[config.mk]
export PLATFORM = ihp-sg13g2
export DESIGN_NAME = mem_access_ctrl_flat
export DESIGN_NICKNAME = d
export VERILOG_FILES = /design/src/rtl/mem_access_ctrl_pkg.sv /design/src/rtl/mem_access_ctrl_if.sv /design/src/rtl/mem_access_ctrl_timeout_ctr.sv /design/src/rtl/mem_access_ctrl.sv /design/src/flat_wrapper.sv
export SDC_FILE = /design/constraint.sdc
export NUM_CORES = 1
export LEC_CHECK = 0
export BUFFER_PORTS_ARGS = -buffer_cell sg13g2_buf_2
export CAP_MARGIN = 20
export CORE_ASPECT_RATIO = 0.7
export CORE_MARGIN = 20
export CORE_UTILIZATION = 40
export CTS_BUF_LIST = sg13g2_buf_2
export DETAILED_ROUTE_END_ITERATION = 7
export GPL_TIMING_DRIVEN = 0
export PLACE_DENSITY = 0.68
export RECOVER_POWER = 50
export SETUP_SLACK_MARGIN = 0.1
export SLEW_MARGIN = 20
export SYNTH_ARGS = -nofsm -noshare
export SYNTH_HDL_FRONTEND = slang
export SYNTH_SLANG_ARGS = --single-unit
[constraint.sdc]
create_clock -name clk_i -period 1.6 [get_ports clk_i]
set_input_delay 0.32 -clock clk_i [delete_from_list [all_inputs] [get_ports clk_i]]
set_output_delay 0.32 -clock clk_i [all_outputs]
set_load 0.1 [all_outputs]
[src/rtl/mem_access_ctrl_pkg.sv]
// Shared definitions for the MEM-stage data-memory access controller.
// Holds the FSM state encoding and the field layout of the EX/MEM mem_control bits.
// Imported by the controller, its timeout counter and the bus interface users.
package mem_access_ctrl_pkg;

   typedef enum logic [1:0] {
      ST_IDLE = 2'd0,
      ST_REQ  = 2'd1,
      ST_WAIT = 2'd2,
      ST_DONE = 2'd3
   } state_e;

   // Bit positions inside mem_ctl: [1]=MemRead, [0]=MemWrite
   localparam int MEMCTL_RD_BIT = 1;
   localparam int MEMCTL_WR_BIT = 0;

   localparam logic [1:0] CTL_NONE  = 2'b00;
   localparam logic [1:0] CTL_STORE = 2'b01;
   localparam logic [1:0] CTL_LOAD  = 2'b10;
   localparam logic [1:0] CTL_BOTH  = 2'b11;

endpackage

[src/rtl/mem_access_ctrl_if.sv]
// Pipeline-side (EX/MEM) inputs and data-memory bus of the MEM-stage controller.
// Ports: mem_valid/mem_ctl/mem_addr/mem_wdata from EX/MEM; dmem_req/we/addr/wdata
// to the bus; dmem_gnt/rvalid/rdata back from the bus. master = controller side.
interface mem_access_ctrl_if #(
   parameter int ADDR_W = 32
);
   logic              mem_valid;
   logic [1:0]        mem_ctl;
   logic [ADDR_W-1:0] mem_addr;
   logic [31:0]       mem_wdata;
   logic              dmem_req;
   logic              dmem_we;
   logic [ADDR_W-1:0] dmem_addr;
   logic [31:0]       dmem_wdata;
   logic              dmem_gnt;
   logic              dmem_rvalid;
   logic [31:0]       dmem_rdata;

   modport master (
      input  mem_valid, mem_ctl, mem_addr, mem_wdata,
      input  dmem_gnt, dmem_rvalid, dmem_rdata,
      output dmem_req, dmem_we, dmem_addr, dmem_wdata
   );

   modport slave (
      output mem_valid, mem_ctl, mem_addr, mem_wdata,
      output dmem_gnt, dmem_rvalid, dmem_rdata,
      input  dmem_req, dmem_we, dmem_addr, dmem_wdata
   );
endinterface

[src/rtl/mem_access_ctrl_timeout_ctr.sv]
// Access timeout counter: 8-bit, cleared when a bus access starts, counts REQ/WAIT cycles.
// Ports: clk_i, reset_i (sync active-low), clr_i, en_i, expire_o (count == TIMEOUT_CYCLES-1).
// expire_o is combinational from the count register; clr_i wins over en_i.
module mem_timeout_ctr #(
   parameter int TIMEOUT_CYCLES = 16
) (
   input  logic clk_i,
   input  logic reset_i,
   input  logic clr_i,
   input  logic en_i,
   output logic expire_o
);
   localparam logic [7:0] EXPIRE_CNT = 8'(TIMEOUT_CYCLES - 1);

   logic [7:0] count_q, count_d;

   always_comb begin
      count_d = count_q;
      if (clr_i)
         count_d = 8'd0;
      else if (en_i)
         count_d = count_q + 8'd1;
   end

   always_ff @(posedge clk_i) begin
      if (!reset_i)
         count_q <= 8'd0;
      else
         count_q <= count_d;
   end

   assign expire_o = (count_q == EXPIRE_CNT);
endmodule

[src/rtl/mem_access_ctrl.sv]
// MEM-stage data-memory access sequencer: req/gnt/rvalid handshake, pipeline stall, load capture.
// Ports: clk_i, reset_i (sync active-low), bus (EX/MEM + dmem), mem_stall_o, load_data_o,
// access_done_o / access_err_o (1-cycle retire pulses). Misaligned, read+write and timed-out accesses flag an error.
module mem_access_ctrl
   import mem_access_ctrl_pkg::*;
#(
   parameter int TIMEOUT_CYCLES = 16,
   parameter int ADDR_W         = 32
) (
   input  logic                clk_i,
   input  logic                reset_i,
   mem_access_ctrl_if.master   bus,
   output logic                mem_stall_o,
   output logic [31:0]         load_data_o,
   output logic                access_done_o,
   output logic                access_err_o
);
   state_e            state_q, state_d;
   logic              err_q, err_d;
   logic              req_q, req_d;
   logic              we_q, we_d;
   logic [ADDR_W-1:0] addr_q, addr_d;
   logic [31:0]       wdata_q, wdata_d;
   logic [31:0]       load_q, load_d;
   logic              ctr_clr, ctr_en, expire;
   logic              is_load, is_store, start, bad;

   assign is_load  = (bus.mem_ctl == CTL_LOAD);
   assign is_store = (bus.mem_ctl == CTL_STORE);
   assign start    = bus.mem_valid & (is_load | is_store);
   // Read+write together is never a legal encoding; misaligned word access is refused.
   assign bad      = (start & (bus.mem_addr[1:0] != 2'b00)) |
                     (bus.mem_valid & (bus.mem_ctl == CTL_BOTH));

   mem_timeout_ctr #(.TIMEOUT_CYCLES(TIMEOUT_CYCLES)) u_timeout (
      .clk_i    (clk_i),
      .reset_i  (reset_i),
      .clr_i    (ctr_clr),
      .en_i     (ctr_en),
      .expire_o (expire)
   );

   always_comb begin
      state_d = state_q;
      err_d   = err_q;
      req_d   = req_q;
      we_d    = we_q;
      addr_d  = addr_q;
      wdata_d = wdata_q;
      load_d  = load_q;
      ctr_clr = 1'b0;
      ctr_en  = 1'b0;
      unique case (state_q)
         ST_IDLE: begin
            if (bad) begin
               state_d = ST_DONE;
               err_d   = 1'b1;
            end else if (start) begin
               state_d = ST_REQ;
               req_d   = 1'b1;
               we_d    = bus.mem_ctl[MEMCTL_WR_BIT];
               addr_d  = {bus.mem_addr[ADDR_W-1:2], 2'b00};
               wdata_d = bus.mem_wdata;
               ctr_clr = 1'b1;
            end
         end
         ST_REQ: begin
            ctr_en = 1'b1;
            // A grant on the last allowed cycle still completes the access.
            if (bus.dmem_gnt) begin
               req_d = 1'b0;
               if (we_q) begin
                  state_d = ST_DONE;
               end else if (bus.dmem_rvalid) begin
                  load_d  = bus.dmem_rdata;
                  state_d = ST_DONE;
               end else begin
                  state_d = ST_WAIT;
               end
            end else if (expire) begin
               req_d   = 1'b0;
               err_d   = 1'b1;
               state_d = ST_DONE;
            end
         end
         ST_WAIT: begin
            ctr_en = 1'b1;
            if (bus.dmem_rvalid) begin
               load_d  = bus.dmem_rdata;
               state_d = ST_DONE;
            end else if (expire) begin
               err_d   = 1'b1;
               state_d = ST_DONE;
            end
         end
         ST_DONE: begin
            state_d = ST_IDLE;
            err_d   = 1'b0;
         end
         default: state_d = ST_IDLE;
      endcase
   end

   always_ff @(posedge clk_i) begin
      if (!reset_i) begin
         state_q <= ST_IDLE;
         err_q   <= 1'b0;
         req_q   <= 1'b0;
         we_q    <= 1'b0;
         addr_q  <= '0;
         wdata_q <= 32'd0;
         load_q  <= 32'd0;
      end else begin
         state_q <= state_d;
         err_q   <= err_d;
         req_q   <= req_d;
         we_q    <= we_d;
         addr_q  <= addr_d;
         wdata_q <= wdata_d;
         load_q  <= load_d;
      end
   end

   assign bus.dmem_req   = req_q;
   assign bus.dmem_we    = we_q;
   assign bus.dmem_addr  = addr_q;
   assign bus.dmem_wdata = wdata_q;
   assign load_data_o    = load_q;
   assign access_done_o  = (state_q == ST_DONE);
   assign access_err_o   = (state_q == ST_DONE) & err_q;

   // The stall is held low during reset so the pipeline is never frozen by a stale decode.
   assign mem_stall_o = reset_i &
                        (((state_q == ST_IDLE) & (start | bad)) |
                         (state_q == ST_REQ) | (state_q == ST_WAIT));
endmodule
[src/flat_wrapper.sv]
// flat-port wrapper written by rule: the top's interface ports become plain ports
module mem_access_ctrl_flat import mem_access_ctrl_pkg::*;
#(
   parameter int TIMEOUT_CYCLES = 16,
   parameter int ADDR_W         = 32
)
  (clk_i, reset_i, mem_stall_o, load_data_o, access_done_o, access_err_o, bus_mem_valid, bus_mem_ctl, bus_mem_addr, bus_mem_wdata, bus_dmem_gnt, bus_dmem_rvalid, bus_dmem_rdata, bus_dmem_req, bus_dmem_we, bus_dmem_addr, bus_dmem_wdata);
  mem_access_ctrl_if #(.ADDR_W(ADDR_W)) bus_i ();
  input  logic clk_i;
  input  logic reset_i;
  output logic mem_stall_o;
  output logic [31:0] load_data_o;
  output logic access_done_o;
  output logic access_err_o;
  input wire logic [$bits(bus_i.mem_valid)-1:0] bus_mem_valid;
  input wire logic [$bits(bus_i.mem_ctl)-1:0] bus_mem_ctl;
  input wire logic [$bits(bus_i.mem_addr)-1:0] bus_mem_addr;
  input wire logic [$bits(bus_i.mem_wdata)-1:0] bus_mem_wdata;
  input wire logic [$bits(bus_i.dmem_gnt)-1:0] bus_dmem_gnt;
  input wire logic [$bits(bus_i.dmem_rvalid)-1:0] bus_dmem_rvalid;
  input wire logic [$bits(bus_i.dmem_rdata)-1:0] bus_dmem_rdata;
  output wire logic [$bits(bus_i.dmem_req)-1:0] bus_dmem_req;
  output wire logic [$bits(bus_i.dmem_we)-1:0] bus_dmem_we;
  output wire logic [$bits(bus_i.dmem_addr)-1:0] bus_dmem_addr;
  output wire logic [$bits(bus_i.dmem_wdata)-1:0] bus_dmem_wdata;
  assign bus_i.mem_valid = bus_mem_valid;
  assign bus_i.mem_ctl = bus_mem_ctl;
  assign bus_i.mem_addr = bus_mem_addr;
  assign bus_i.mem_wdata = bus_mem_wdata;
  assign bus_i.dmem_gnt = bus_dmem_gnt;
  assign bus_i.dmem_rvalid = bus_dmem_rvalid;
  assign bus_i.dmem_rdata = bus_dmem_rdata;
  assign bus_dmem_req = bus_i.dmem_req;
  assign bus_dmem_we = bus_i.dmem_we;
  assign bus_dmem_addr = bus_i.dmem_addr;
  assign bus_dmem_wdata = bus_i.dmem_wdata;
  mem_access_ctrl #(.TIMEOUT_CYCLES(TIMEOUT_CYCLES), .ADDR_W(ADDR_W)) u_core (.clk_i(clk_i), .reset_i(reset_i), .bus(bus_i), .mem_stall_o(mem_stall_o), .load_data_o(load_data_o), .access_done_o(access_done_o), .access_err_o(access_err_o));
endmodule
[ihp-sg13g2_excerpts/config.mk]
# Excerpt of ihp-sg13g2/config.mk
# A value set with ?= is a default, which the design's own settings replace.
export DONT_USE_CELLS += \
sg13g2_lgcp_1 \
sg13g2_sighold \
sg13g2_slgcp_1 \
sg13g2_dfrbp_2
export CORE_MARGIN ?= 17.5
export PLACE_DENSITY ?= 0.65
export MIN_ROUTING_LAYER    ?= Metal2
export MAX_ROUTING_LAYER    ?= Metal5
[ihp-sg13g2_excerpts/tech.lef]
# Excerpt of ihp-sg13g2/lef/sg13g2_tech.lef
LAYER Metal1
  TYPE ROUTING ;
  DIRECTION HORIZONTAL ;
  PITCH 0.42 ;
  WIDTH 0.16 ;
END Metal1
LAYER Metal2
  TYPE ROUTING ;
  DIRECTION VERTICAL ;
  PITCH 0.48 ;
  WIDTH 0.20 ;
END Metal2
LAYER Metal3
  TYPE ROUTING ;
  DIRECTION HORIZONTAL ;
  PITCH 0.42 ;
  WIDTH 0.20 ;
END Metal3
LAYER Metal4
  TYPE ROUTING ;
  DIRECTION VERTICAL ;
  PITCH 0.48 ;
  WIDTH 0.20 ;
END Metal4
LAYER Metal5
  TYPE ROUTING ;
  DIRECTION HORIZONTAL ;
  PITCH 0.42 ;
  WIDTH 0.20 ;
END Metal5
# Excerpt of ihp-sg13g2/lef/sg13g2_stdcell.lef
SITE CoreSite
  CLASS CORE ;
  SIZE 0.48 BY 3.78 ;
END CoreSite
[ihp-sg13g2_excerpts/setRC.tcl]
# Excerpt of ihp-sg13g2/setRC.tcl
# kohm/um and pF/um, for estimates until the routed wires are extracted.
set_layer_rc -layer Metal2 -resistance 2.53519E-03 -capacitance 1.69121E-04
set_layer_rc -layer Metal3 -resistance 1.54329E-03 -capacitance 1.82832E-04
set_layer_rc -layer Metal4 -resistance 6.31424E-04 -capacitance 1.66454E-04
set_layer_rc -layer Metal5 -resistance 6.84051E-04 -capacitance 8.57431E-05
set_wire_rc -signal -resistance 2.07259E-03 -capacitance 1.73072E-04
set_wire_rc -clock -resistance 2.48603E-03 -capacitance 1.44812E-04
[ihp-sg13g2_excerpts/cells.lib]
/* An excerpt, not the whole library; the values are those that the flow read. Cells: for some kinds
   of gate, the type with the most total area after synthesis of run 1. Some cells of the worst
   setup path after layout of run 1 are included. Delay tables are given for some arcs of that path.
   Further tables are examples, with their first few index points only. Other cells, attributes and
   tables are omitted. */
/* ihp-sg13g2/lib/sg13g2_stdcell_typ_1p20V_25C.lib */
library (sg13g2_stdcell_typ_1p20V_25C) {
  delay_model : table_lookup;
  capacitive_load_unit (1,pf);
  leakage_power_unit : "1pW";
  time_unit : "1ns";
  voltage_unit : "1V";
  nom_temperature : 25;
  nom_voltage : 1.2;
  operating_conditions (sg13g2_stdcell_typ_1p20V_25C) {
    process : 1;
    temperature : 25;
    voltage : 1.2;
  }
  power_lut_template (POWER_7x7ds1) {
    variable_1 : input_transition_time;
    variable_2 : total_output_net_capacitance;
  }
  lu_table_template (TIMING_DELAY_7x7ds1) {
    variable_1 : input_net_transition;
    variable_2 : total_output_net_capacitance;
  }
  power_lut_template (passive_POWER_7x1ds1) {
    variable_1 : input_transition_time;
  }
  cell (sg13g2_and2_1) {
    area : 9.072;
    cell_leakage_power : 137.61;
    pin (X) {
      direction : "output";
      function : "(A*B)";
    }
    pin (A) {
      direction : "input";
      capacitance : 0.00254256;
    }
    pin (B) {
      direction : "input";
      capacitance : 0.00253612;
    }
  }
  cell (sg13g2_buf_2) {
    area : 9.072;
    pin (X) {
      direction : "output";
      function : "A";
      timing () {
        related_pin : "A";
        timing_sense : positive_unate;
        timing_type : combinational;
        cell_fall (TIMING_DELAY_7x7ds1) {
          index_1 ("0.0186, 0.0966, 0.174, 0.3294, 0.6408, 1.263, 2.5074");
          index_2 ("0.001, 0.0468, 0.078, 0.1296, 0.216, 0.36, 0.6");
          values ( \
            "0.0610477, 0.122568, 0.157706, 0.215185, 0.311077, 0.470558, 0.736255", \
            "0.0973287, 0.160149, 0.195372, 0.252816, 0.348678, 0.508213, 0.773823", \
            "0.121182, 0.185907, 0.221283, 0.278717, 0.374545, 0.533945, 0.799671", \
            "0.154834, 0.224317, 0.259635, 0.317004, 0.4127, 0.572011, 0.837483", \
            "0.200369, 0.278554, 0.314848, 0.371552, 0.466412, 0.625818, 0.890958", \
            "0.25536, 0.348347, 0.386094, 0.442896, 0.537948, 0.696205, 0.961124", \
            "0.323575, 0.436744, 0.478766, 0.539276, 0.635419, 0.794093, 1.05872" \
          );
        }
      }
    }
    pin (A) {
      direction : "input";
      capacitance : 0.00261926;
    }
  }
  cell (sg13g2_dfrbpq_1) {
    area : 48.9888;
    cell_leakage_power : 510.516;
    pin (Q) {
      direction : "output";
      function : "IQ";
      timing () {
        related_pin : "CLK";
        timing_sense : non_unate;
        timing_type : rising_edge;
        cell_fall (TIMING_DELAY_7x7ds1) {
          index_1 ("0.0186, 0.0966, 0.174, 0.3294, 0.6408, 1.263, 2.5074");
          index_2 ("0.001, 0.0234, 0.039, 0.0648, 0.108, 0.18, 0.3");
          values ( \
            "0.154285, 0.209118, 0.243731, 0.300859, 0.396453, 0.555453, 0.820278", \
            "0.191894, 0.246853, 0.281603, 0.338701, 0.434144, 0.593605, 0.857955", \
            "0.217177, 0.272107, 0.306819, 0.363899, 0.459339, 0.618299, 0.883161", \
            "0.253708, 0.308658, 0.343414, 0.400468, 0.495945, 0.654813, 0.919667", \
            "0.304544, 0.359502, 0.394272, 0.451322, 0.546755, 0.705678, 0.97054", \
            "0.373717, 0.428682, 0.463415, 0.520528, 0.615938, 0.774976, 1.03977", \
            "0.460282, 0.51517, 0.549932, 0.607023, 0.702482, 0.861511, 1.12629" \
          );
        }
      }
    }
    pin (CLK) {
      direction : "input";
      capacitance : 0.00276968;
      internal_power () {
        rise_power (passive_POWER_7x1ds1) {
          index_1 ("0.0186, 0.0966");
          values ( \
            "0.0110468, 0.0106605" \
          );
        }
      }
    }
    pin (D) {
      direction : "input";
      capacitance : 0.00141962;
    }
    pin (RESET_B) {
      direction : "input";
      capacitance : 0.00508666;
    }
    ff (IQ,IQN) {
      clear : "RESET_B'";
      clocked_on : "CLK";
      next_state : "D";
    }
  }
  cell (sg13g2_mux2_1) {
    area : 18.144;
    cell_leakage_power : 246.339;
    pin (X) {
      direction : "output";
      function : "(!S*A0)+(S*A1)";
      internal_power () {
        related_pin : "S";
        rise_power (POWER_7x7ds1) {
          index_1 ("0.0186, 0.0966");
          index_2 ("0.001, 0.0234, 0.039");
          values ( \
            "0.00907677, 0.00945737, 0.00948487", \
            "0.00898543, 0.00934673, 0.00940513" \
          );
        }
      }
    }
    pin (A0) {
      direction : "input";
      capacitance : 0.00278055;
    }
    pin (A1) {
      direction : "input";
      capacitance : 0.00288461;
    }
    pin (S) {
      direction : "input";
      capacitance : 0.00505031;
    }
  }
  cell (sg13g2_nand4_1) {
    area : 10.8864;
    pin (Y) {
      direction : "output";
      function : "!(A*B*C*D)";
      timing () {
        related_pin : "B";
        timing_sense : negative_unate;
        timing_type : combinational;
        cell_fall (TIMING_DELAY_7x7ds1) {
          index_1 ("0.0186, 0.0966, 0.174, 0.3294, 0.6408, 1.263, 2.5074");
          index_2 ("0.001, 0.0234, 0.039, 0.0648, 0.108, 0.18, 0.3");
          values ( \
            "0.0712232, 0.249198, 0.371532, 0.573904, 0.912287, 1.4768, 2.41725", \
            "0.0971045, 0.281225, 0.404159, 0.607289, 0.945852, 1.51009, 2.45048", \
            "0.115536, 0.311595, 0.435433, 0.638403, 0.97753, 1.54208, 2.48256", \
            "0.142168, 0.366828, 0.495835, 0.701153, 1.0408, 1.60588, 2.54714", \
            "0.179651, 0.458491, 0.602686, 0.821321, 1.16821, 1.73442, 2.67545", \
            "0.235331, 0.597597, 0.774187, 1.02576, 1.4034, 1.98936, 2.93715", \
            "0.322433, 0.80121, 1.02814, 1.34115, 1.78887, 2.44142, 3.4374" \
          );
        }
      }
    }
    pin (A) {
      direction : "input";
      capacitance : 0.00287103;
    }
    pin (B) {
      direction : "input";
      capacitance : 0.00301034;
    }
    pin (C) {
      direction : "input";
      capacitance : 0.00302907;
    }
    pin (D) {
      direction : "input";
      capacitance : 0.00299934;
    }
  }
}
# Use of the excerpt's cells after synthesis of run 1

Cells by type:

| cell             | count | total area (um^2) |
|---|---|---|
| dfrbpq_1         | 107   | 5,241.8 |
| mux2_1           | 63    | 1,143.1 |
| and2_1           | 66    | 598.8 |
| nand4_1          | 2     | 21.8 |
| buf_2            | 1     | 9.1 |
| other types (21) | 187   | 1,652.9 |
| all cells        | 426   | 8,667.4 |

# Slew, load and delay along the final worst setup path of run 1

Extracted parasitics: loads include the wires, and delays are computed at the effective capacitance, not at the whole load.

Path kind: reg2reg
Launch clock arrival: 0.3465 ns

Arcs:

| cell     | arc    | edges      | input wire delay (ns) | input transition (ns) | fanout | output load (pF) | cell delay (ns) | arrival at the output (ns) |
|---|---|---|---|---|---|---|---|---|
| dfrbpq_1 | CLK->Q | rise->fall | 0.0000                | 0.0860                | 7      | 0.0308           | 0.2579          | 0.6044 |
| nor2_1   | B->Y   | fall->rise | 0.0004                | 0.0998                | 2      | 0.0070           | 0.0978          | 0.7026 |
| nand4_1  | B->Y   | rise->fall | 0.0000                | 0.0889                | 2      | 0.0078           | 0.1498          | 0.8525 |
| buf_1    | A->X   | fall->fall | 0.0001                | 0.1220                | 3      | 0.0214           | 0.1437          | 0.9962 |
| buf_4    | A->X   | fall->fall | 0.0005                | 0.0757                | 8      | 0.0681           | 0.1360          | 1.1327 |
| buf_4    | A->X   | fall->fall | 0.0008                | 0.0669                | 3      | 0.0184           | 0.0976          | 1.2312 |
| buf_2    | A->X   | fall->fall | 0.0003                | 0.0296                | 8      | 0.0563           | 0.1382          | 1.3696 |
| mux2_1   | S->X   | fall->rise | 0.0008                | 0.0948                | 1      | 0.0077           | 0.1688          | 1.5393 |
| and2_1   | B->X   | rise->rise | 0.0001                | 0.0482                | 1      | 0.0055           | 0.0964          | 1.6358 |

Arrival time: 1.6358 ns
Required time: 1.8319 ns
Setup slack: 0.1961 ns

==> summary.md, run 1 <==
| Metric | Value |
|---|---|
| Status | `finished with violations` |
| Failing checks | `fanout limit` |
| F_max | `712.3 MHz` |
| Post-route antenna net violation count | `0` |
| Final worst path period need | `1404 ps` |
| Core Rows | `31` |
| Slew headroom | `81.83%` |
| Worst IR Drop VDD | `5003 uV` |
| WP data required | `1830 ps` |
| WL per Instance | `26.66 um` |
| CP cell instances | `nor2_1 > nand4_1 > buf_1 > buf_4 > buf_4 > buf_2 > mux2_1 > and2_1` |
| Top cells by count, synth | `dfrbpq_1 (107), and2_1 (66), mux2_1 (63), o21ai_1 (39), nand2_1 (37)` |
| Worst setup SP type | `flip-flop` |
| Die height | `163.2 um` |
| Max-fanout violation count | `1` |
| Seq/Total Area, Yosys | `60.48%` |
| GRT Residual Overflow | `0` |
| Mean Syn Cell Area | `20.35 um^2` |
| Finished Core Util | `55.98%` |
| Routability cong. | `0.5728` |
| Die width | `215.9 um` |
| Reg2reg setup slack | `200 ps` |
| Area of the multi-input gates | `0.003133 mm^2` |
| FF/Latch Area | `0.005244 mm^2` |
| Largest net degree at the start of global routing | `17` |
| Clock sink count | `107` |
| Tapcells | `0` |
| Slew Limit Fails | `0` |
| Worst path bufs/invs | `4` |
| Leakage | `611.9 nW` |
| Fillers | `1180` |
| Global-route wire length before repair | `31330 um` |
| Post-CTS setup buffers | `0` |
| Final-report hold violation count | `0` |
| Total track usage | `7.997%` |
| Via count | `3906` |
| Post-route cell area | `0.01152 mm^2` |
| Cell Area, Synth | `0.008667 mm^2` |
| Clock Tree Buf Depth | `2` |
| Ant diodes | `0` |
| # port buffers | `201` |
| Worst r2r path cells | `8` |
| Clock-pin slew on the worst setup and hold paths | `90 ps` |
| Most common cell in the netlist | `dfrbpq_1` |
| Die ar. | `0.03523 mm^2` |
| CORE AREA | `0.02059 mm^2` |
| Post-CTS Hold Buffers | `0` |
| Fin cells | `784` |
| Root Buffer | `buf_2` |
| Hold Path End | `u_core.load_data_o[23]$_SDFFE_PN0P_` |
| Tot Pwr | `0.005197 W` |
| Antenna violations before repair | `0` |
| NumNets Final | `884` |
| Fraction of layout cells with a size suffix above 1 | `18.24%` |
| Htree depth | `4` |
| Vias in the first global route | `4394` |
| Final clock skew | `12.89 ps` |
| Unique masters post-synth | `26` |
| Vias per cell | `4.982` |
| Highest cell delay on the worst timing path | `260 ps` |
| Worst-Skew Late Latency | `350 ps` |
| CP Capture Type | `flip-flop` |
| CP delay by family, top | `buffers and inverters` |
| Dpl cells | `762` |
| Slowest CP cell | `dfrbpq_1` |
| Area leader, netlist | `dfrbpq_1` |
| Worst slew pin tran | `455.5 ps` |
| Hold Path Cell Cnt | `3` |
| Remaining DRCs | `0` |
| Hpwl dp | `17800 um` |
| Area contributors post-synth | `dfrbpq_1 (60%), mux2_1 (13%), and2_1 (6.9%)` |
| Effective utilization at floorplan | `42.10%` |
| Area fraction of the dominant cell type after synthesis | `60.48%` |
| Final WL | `20900 um` |
| HP Start | `bus_dmem_rdata[23]` |
| Post-synth top flop | `dfrbpq_1` |
| # Max-Cap Violations | `0` |
| Cells after synthesis | `426` |
| HP Class | `input port to flip-flop` |
| Syn-to-layout area delta | `32.95%` |
| Setup CP Type | `flip-flop to flip-flop` |
| Max FO, Critical Path | `8` |
| Tcrit/Tclk final | `87.74%` |
| Worst Path Arrival | `1640 ps` |
| IO Pins | `204` |
| Resize count post-CTS | `6` |
| DRT iter0 DRCs | `133` |
| PwrDens | `451.0 mW/mm^2` |
| YS warnings | `1` |
| Pre-antenna DRT Iters | `4` |
| Area post-placement | `0.01147 mm^2` |
| CTS Buf Count | `17` |
| Unrepaired setup endpoints after global routing | `no` |
| Yosys reg bits | `107` |
| CP most frequent cell | `buf_4` |
| Final setup TNS | `0 ps` |
| RR Startpoint | `u_core.state_q[0]$_SDFFE_PN0P_` |
| TritonCTS clock tree | `done` |
| Setup Viol. Count Final | `0` |
| Reg2reg end | `u_core.bus.dmem_addr[31]$_SDFFE_PN0P_` |
==> state kept, by name (all words and copies together) (netlist names) <==
register and cells:
u_core.bus.dmem_wdata 32, u_core.load_data_o 32, u_core.u_timeout.count_q 8, u_core.err_q 1
u_core.bus.dmem_addr 30, u_core.bus.dmem_we 1, u_core.state_q 2, u_core.bus.dmem_req 1
==> through the flow <==
| stage | hold slack, ps | worst slack [ps] |
|---|---|---|
| floorplan | 293.8 | 194.9 |
| global placement | 275.5 | 200.2 |
| detailed placement | 278.7 | -202.1 |
| CTS | 99.81 | 105.4 |
| global route | 75.82 | 64.85 |
| finish | 130.5 | 196.1 |
==> metal layers <==
metal / wire [um] / part of all wire (%) / GRT usage, %
Metal5: 0 / 0 / 0
Metal4: 108 / 0.52 / 0
Metal3: 10100 / 48 / 14.09
Metal2: 10700 / 51 / 18.29
==> worst max-delay path by stage <==
stage / from / endpoint / cells past startpoint
after floorplan: u_core.state_q[1]$_SDFFE_PN0P_ / access_err_o / 2
after global placement: bus_mem_ctl[0] / u_core.bus.dmem_wdata[17]$_SDFFE_PN0P_ / 7
after detailed placement: bus_mem_ctl[0] / u_core.bus.dmem_addr[31]$_SDFFE_PN0P_ / 9
after CTS: u_core.state_q[0]$_SDFFE_PN0P_ / u_core.bus.dmem_wdata[12]$_SDFFE_PN0P_ / 8
after global routing: u_core.state_q[0]$_SDFFE_PN0P_ / u_core.load_data_o[9]$_SDFFE_PN0P_ / 8
final: u_core.state_q[0]$_SDFFE_PN0P_ / u_core.bus.dmem_addr[31]$_SDFFE_PN0P_ / 8
==> placed cells by master, fill, tap and decap left out, drive strengths merged <==
cell      n
buf     276
tiehi   107
dfrbpq  107
and2     66
mux2     63
o21ai    39
nand2    37
nand3    33
nor2     14
inv       8
xor2      5
nor2b     5
a21oi     5
xnor2     4
nand2b    3
nand4     2
nor3      2
and3      2
tielo     2
a21o      1
nand3b    1
nor4      1
and4      1
==> final cells by class <==
cell class,count,share of cell area [%]
Timing Repair Buffer,229,16.44
Multi-Input combinational cell,284,27.19
Inverter,3,0.1417
Sequential cell,107,45.50
Clock buffer,17,1.338
Tie cell,109,6.865
Clock inverter,5,0.2362
Buffer,30,2.283
==> cell families (layout without fill, tap and decap cells) <==
group / after synthesis / after routing / share of synthesized area (%)
other cells: 2 / 109 / 0.1675
xor+xnor: 9 / 9 / 1.507
flops: 107 / 107 / 60.48
buf+inv: 33 / 284 / 3.245
mux: 63 / 63 / 13.19
simple gates: 167 / 167 / 16.66
compound gates: 45 / 45 / 4.752
==> report_power, final <==
| part | internal (W) | switching (W) | total [W] |
|---|---|---|---|
| Clock | 0.000218 | 0.000544 | 0.000762 |
| Sequential | 0.00370 | 0.0000376 | 0.00373 |
| Combinational | 0.000207 | 0.000494 | 0.000701 |
==> worst register-to-register path, stage delays in order (launching register included) <==
cell and delay (ps):
dfrbpq_1 260, nor2_1 100, nand4_1 150, buf_1 140, buf_4 140, buf_4 100, buf_2 140, mux2_1 170
and2_1 100
No activity file was read; power rests on OpenSTA's default activity.
==> run 2, diff against run 1 <==
Settings changed: ABC_AREA set to 1, PLACE_DENSITY 0.68 to 0.66, SYNTH_HIERARCHICAL set to 1.
==> summary.md, run 2 <==
| Metric | Value |
|---|---|
| Most common cell in the netlist | `nor2_1` |
| Max FO, Critical Path | `8` |
| Cell Area, Synth | `0.009970 mm^2` |
| Antenna violations before repair | `0` |
| Core Rows | `34` |
| Post-route cell area | `0.01291 mm^2` |
| GRT Residual Overflow | `0` |
| Die width | `228.7 um` |
| Most common cell after layout, fill and taps aside | `buf_1` |
| Net Sw Power | `0.001481 W` |
| PwrDens | `446.6 mW/mm^2` |
| HP Class | `input port to flip-flop` |
| WP data required | `1280 ps` |
| Cells after synthesis | `663` |
| Largest net degree at the start of global routing | `17` |
| Clock network power share | `13.6%` |
| Unique masters post-synth | `24` |
| Post-CTS Hold Buffers | `0` |
| CORE AREA | `0.02418 mm^2` |
| # port buffers | `201` |
| Top cells by count, synth | `nor2_1 (146), dfrbpq_1 (107), nand2_1 (81), inv_1 (80), nand4_1 (65)` |
| Cell count along the critical path | `7` |
| Area leader, netlist | `dfrbpq_1` |
| Fillers | `1483` |
| Final clock skew | `19.92 ps` |
| Root Buffer | `buf_2` |
| Worst IR Drop VDD | `6324 uV` |
| Seq pwr share | `66.0%` |
| Worst setup SP type | `input port` |
| RR Startpoint | `u_core/state_q[0]$_SDFFE_PN0P_` |
| Worst slew pin tran | `467.9 ps` |
| Tcrit/Tclk final | `90.08%` |
| Tapcells | `0` |
| Slowest CP cell | `buf_2` |
| IO Pins | `204` |
| Die height | `172.1 um` |
| Syn-to-layout area delta | `29.50%` |
| CP Capture Type | `output port` |
| Effective utilization at floorplan | `41.23%` |
| TritonCTS clock tree | `done` |
| Hpwl dp | `19660 um` |
| Vias per cell | `4.923` |
| HP Start | `bus_dmem_rdata[10]` |
| CP cell instances | `buf_2 > buf_1 > buf_1 > buf_2 > o21ai_1 > nor2_2 > buf_8` |
| Clock Tree Buf Depth | `2` |
| Reg2reg setup slack | `190 ps` |
| Mean Syn Cell Area | `15.04 um^2` |
| Total track usage | `7.986%` |
| Area fraction of the dominant cell type after synthesis | `52.58%` |
| Slew Limit Fails | `0` |
| Max-fanout violation count | `1` |
| Leakage | `743.6 nW` |
| Failing checks | `fanout limit` |
| Global-route wire length before repair | `35310 um` |
| Final WL | `23710 um` |
| Fraction of layout cells with a size suffix above 1 | `21.46%` |
| Die ar. | `0.03936 mm^2` |
| Combinational share of power | `20.4%` |
| Status | `finished with violations` |
| Slew headroom | `81.34%` |
| Hold slack | `150.5 ps` |
| Most frequent cells in the layout | `buf_1 (161), nor2_1 (145), buf_2 (141)` |
| Final worst path period need | `1441 ps` |
| Post-synth top flop | `dfrbpq_1` |
| Sw frac | `25.69%` |
| Seq/Total Area, Yosys | `52.58%` |
| NumNets Final | `1139` |
| Pint | `0.004284 W` |
| Htree depth | `4` |
| F_max | `693.8 MHz` |
| Vias in the first global route | `5349` |
| Final-report hold violation count | `0` |
| Setup CP Type | `input port to output port` |
| Remaining DRCs | `0` |
| DRT iter0 DRCs | `150` |
| Post-route antenna net violation count | `0` |
| Area contributors post-synth | `dfrbpq_1 (53%), nor2_1 (11%), nand4_1 (7.1%)` |
| Via count | `5115` |
| Worst Path Arrival | `1120 ps` |
| # Max-Cap Violations | `0` |
| Reg2reg end | `u_core/bus.dmem_wdata[25]$_SDFFE_PN0P_` |
| Clock sink count | `107` |
| CP endpoint | `mem_stall_o` |
| CTS Buf Count | `17` |
| Routability cong. | `0.5457` |
| Worst r2r path cells | `11` |
| Area post-placement | `0.01289 mm^2` |
| YS warnings | `5` |
| Unrepaired setup endpoints after global routing | `yes` |
| Worst path bufs/invs | `5` |
| Highest cell delay on the worst timing path | `170 ps` |
| CP delay by family, top | `buffers and inverters` |
| Pre-antenna DRT Iters | `4` |
| Ant diodes | `0` |
| CP startpoint | `reset_i` |
| Setup Viol. Count Final | `0` |
| Yosys reg bits | `107` |
| Clock-pin slew on the worst setup and hold paths | `90 ps` |
| WL per Instance | `22.82 um` |
| Worst-Skew Late Latency | `350 ps` |
run 2: cell types whose count changed in the layout (fill, tap and decap cells not counted), moves of 8 or more:
cell and change:
mux2_1 -63, nor2_1 +132, buf_2 +8, nor2_2 +62
nand2_1 +45, buf_8 +11, nor3_1 +37, nand3_1 -30
nand4_1 +63, o21ai_1 -37, buf_1 +26, inv_1 +77
and2_1 -65
run 2: repair_timing:
action / CTS / global route
pin swaps: 1 / 2
gates resized for setup: 2 / 6
setup endpoints to repair: 49 / 42
setup buffers: 1 / 2
run 2: cell type report:
class                      instances  area, um^2  share of cell area, %
buffer                            49       557.0                  4.314
clock buffer                      17       154.2                  1.194
clock inverter                     5       27.22                 0.2108
inverter                          83       464.5                  3.598
multi-input combinational        421        3656                  28.32
sequential                       107        5242                  40.60
tie                              109       791.1                  6.127
timing repair buffer             248        2019                  15.64
run 2: layer usage:
metal | vias to the layer above | routed length (um) | GRT usage (%)
Metal1 | 2793 | - | -
Metal2 | 2262 | 12230 | 18.53
Metal3 | 60 | 11100 | 13.92
Metal4 | 0 | 375 | 0
Metal5 | - | 0 | 0
run 2: power groups by stage:
stage                     Sequential [W]  Clock [W]  Combinational [W]
final                            0.00381   0.000783            0.00118
after global routing             0.00380   0.000904            0.00127
after CTS                        0.00381   0.000820            0.00121
after detailed placement         0.00390          0            0.00120
after global placement           0.00389          0            0.00116
after floorplan                  0.00433          0           0.000428
run 2: kinds of logic after synthesis:
logic type | share of synthesized area [%]
AND/OR/NAND/NOR | 35.85
buffers and inverters | 10.54
flip-flops | 52.58
AO/OA/AOI/OAI | 0.8189
other | 0.2184
run 2: worst min path at each step:
stage / to / slack, ps / cells past startpoint
4_1_cts: u_core/load_data_o[10]$_SDFFE_PN0P_ / 120 / 3
3_5_place_dp: u_core/err_q$_SDFFE_PN0P_ / 280 / 2
2_1_floorplan: u_core/err_q$_SDFFE_PN0P_ / 260 / 2
3_3_place_gp: u_core/err_q$_SDFFE_PN0P_ / 280 / 2
5_1_grt: u_core/load_data_o[1]$_SDFFE_PN0P_ / 100 / 3
6_report: u_core/load_data_o[10]$_SDFFE_PN0P_ / 150 / 3
run 2: tightest hold or removal path: cells and delay by family:
family	cells	cell delay, ps
buf+inv	1	60
simple gates	2	100
run 2: metrics by stage:
stage / util, % / power [W] / std cells / setup TNS [ps] / setup slack [ps]
floorplan: - / 0.004760 / 769 / 0 / 180.4
global placement: 51.97 / 0.005051 / 970 / -37.42 / -37.42
detailed placement: 53.29 / 0.005100 / 1014 / -3500 / -101.9
CTS: 54.08 / 0.005832 / 1037 / 0 / 34.53
global route: 53.39 / 0.005975 / 1039 / 0 / 29.61
finish: 53.39 / 0.005766 / 1039 / 0 / 158.7
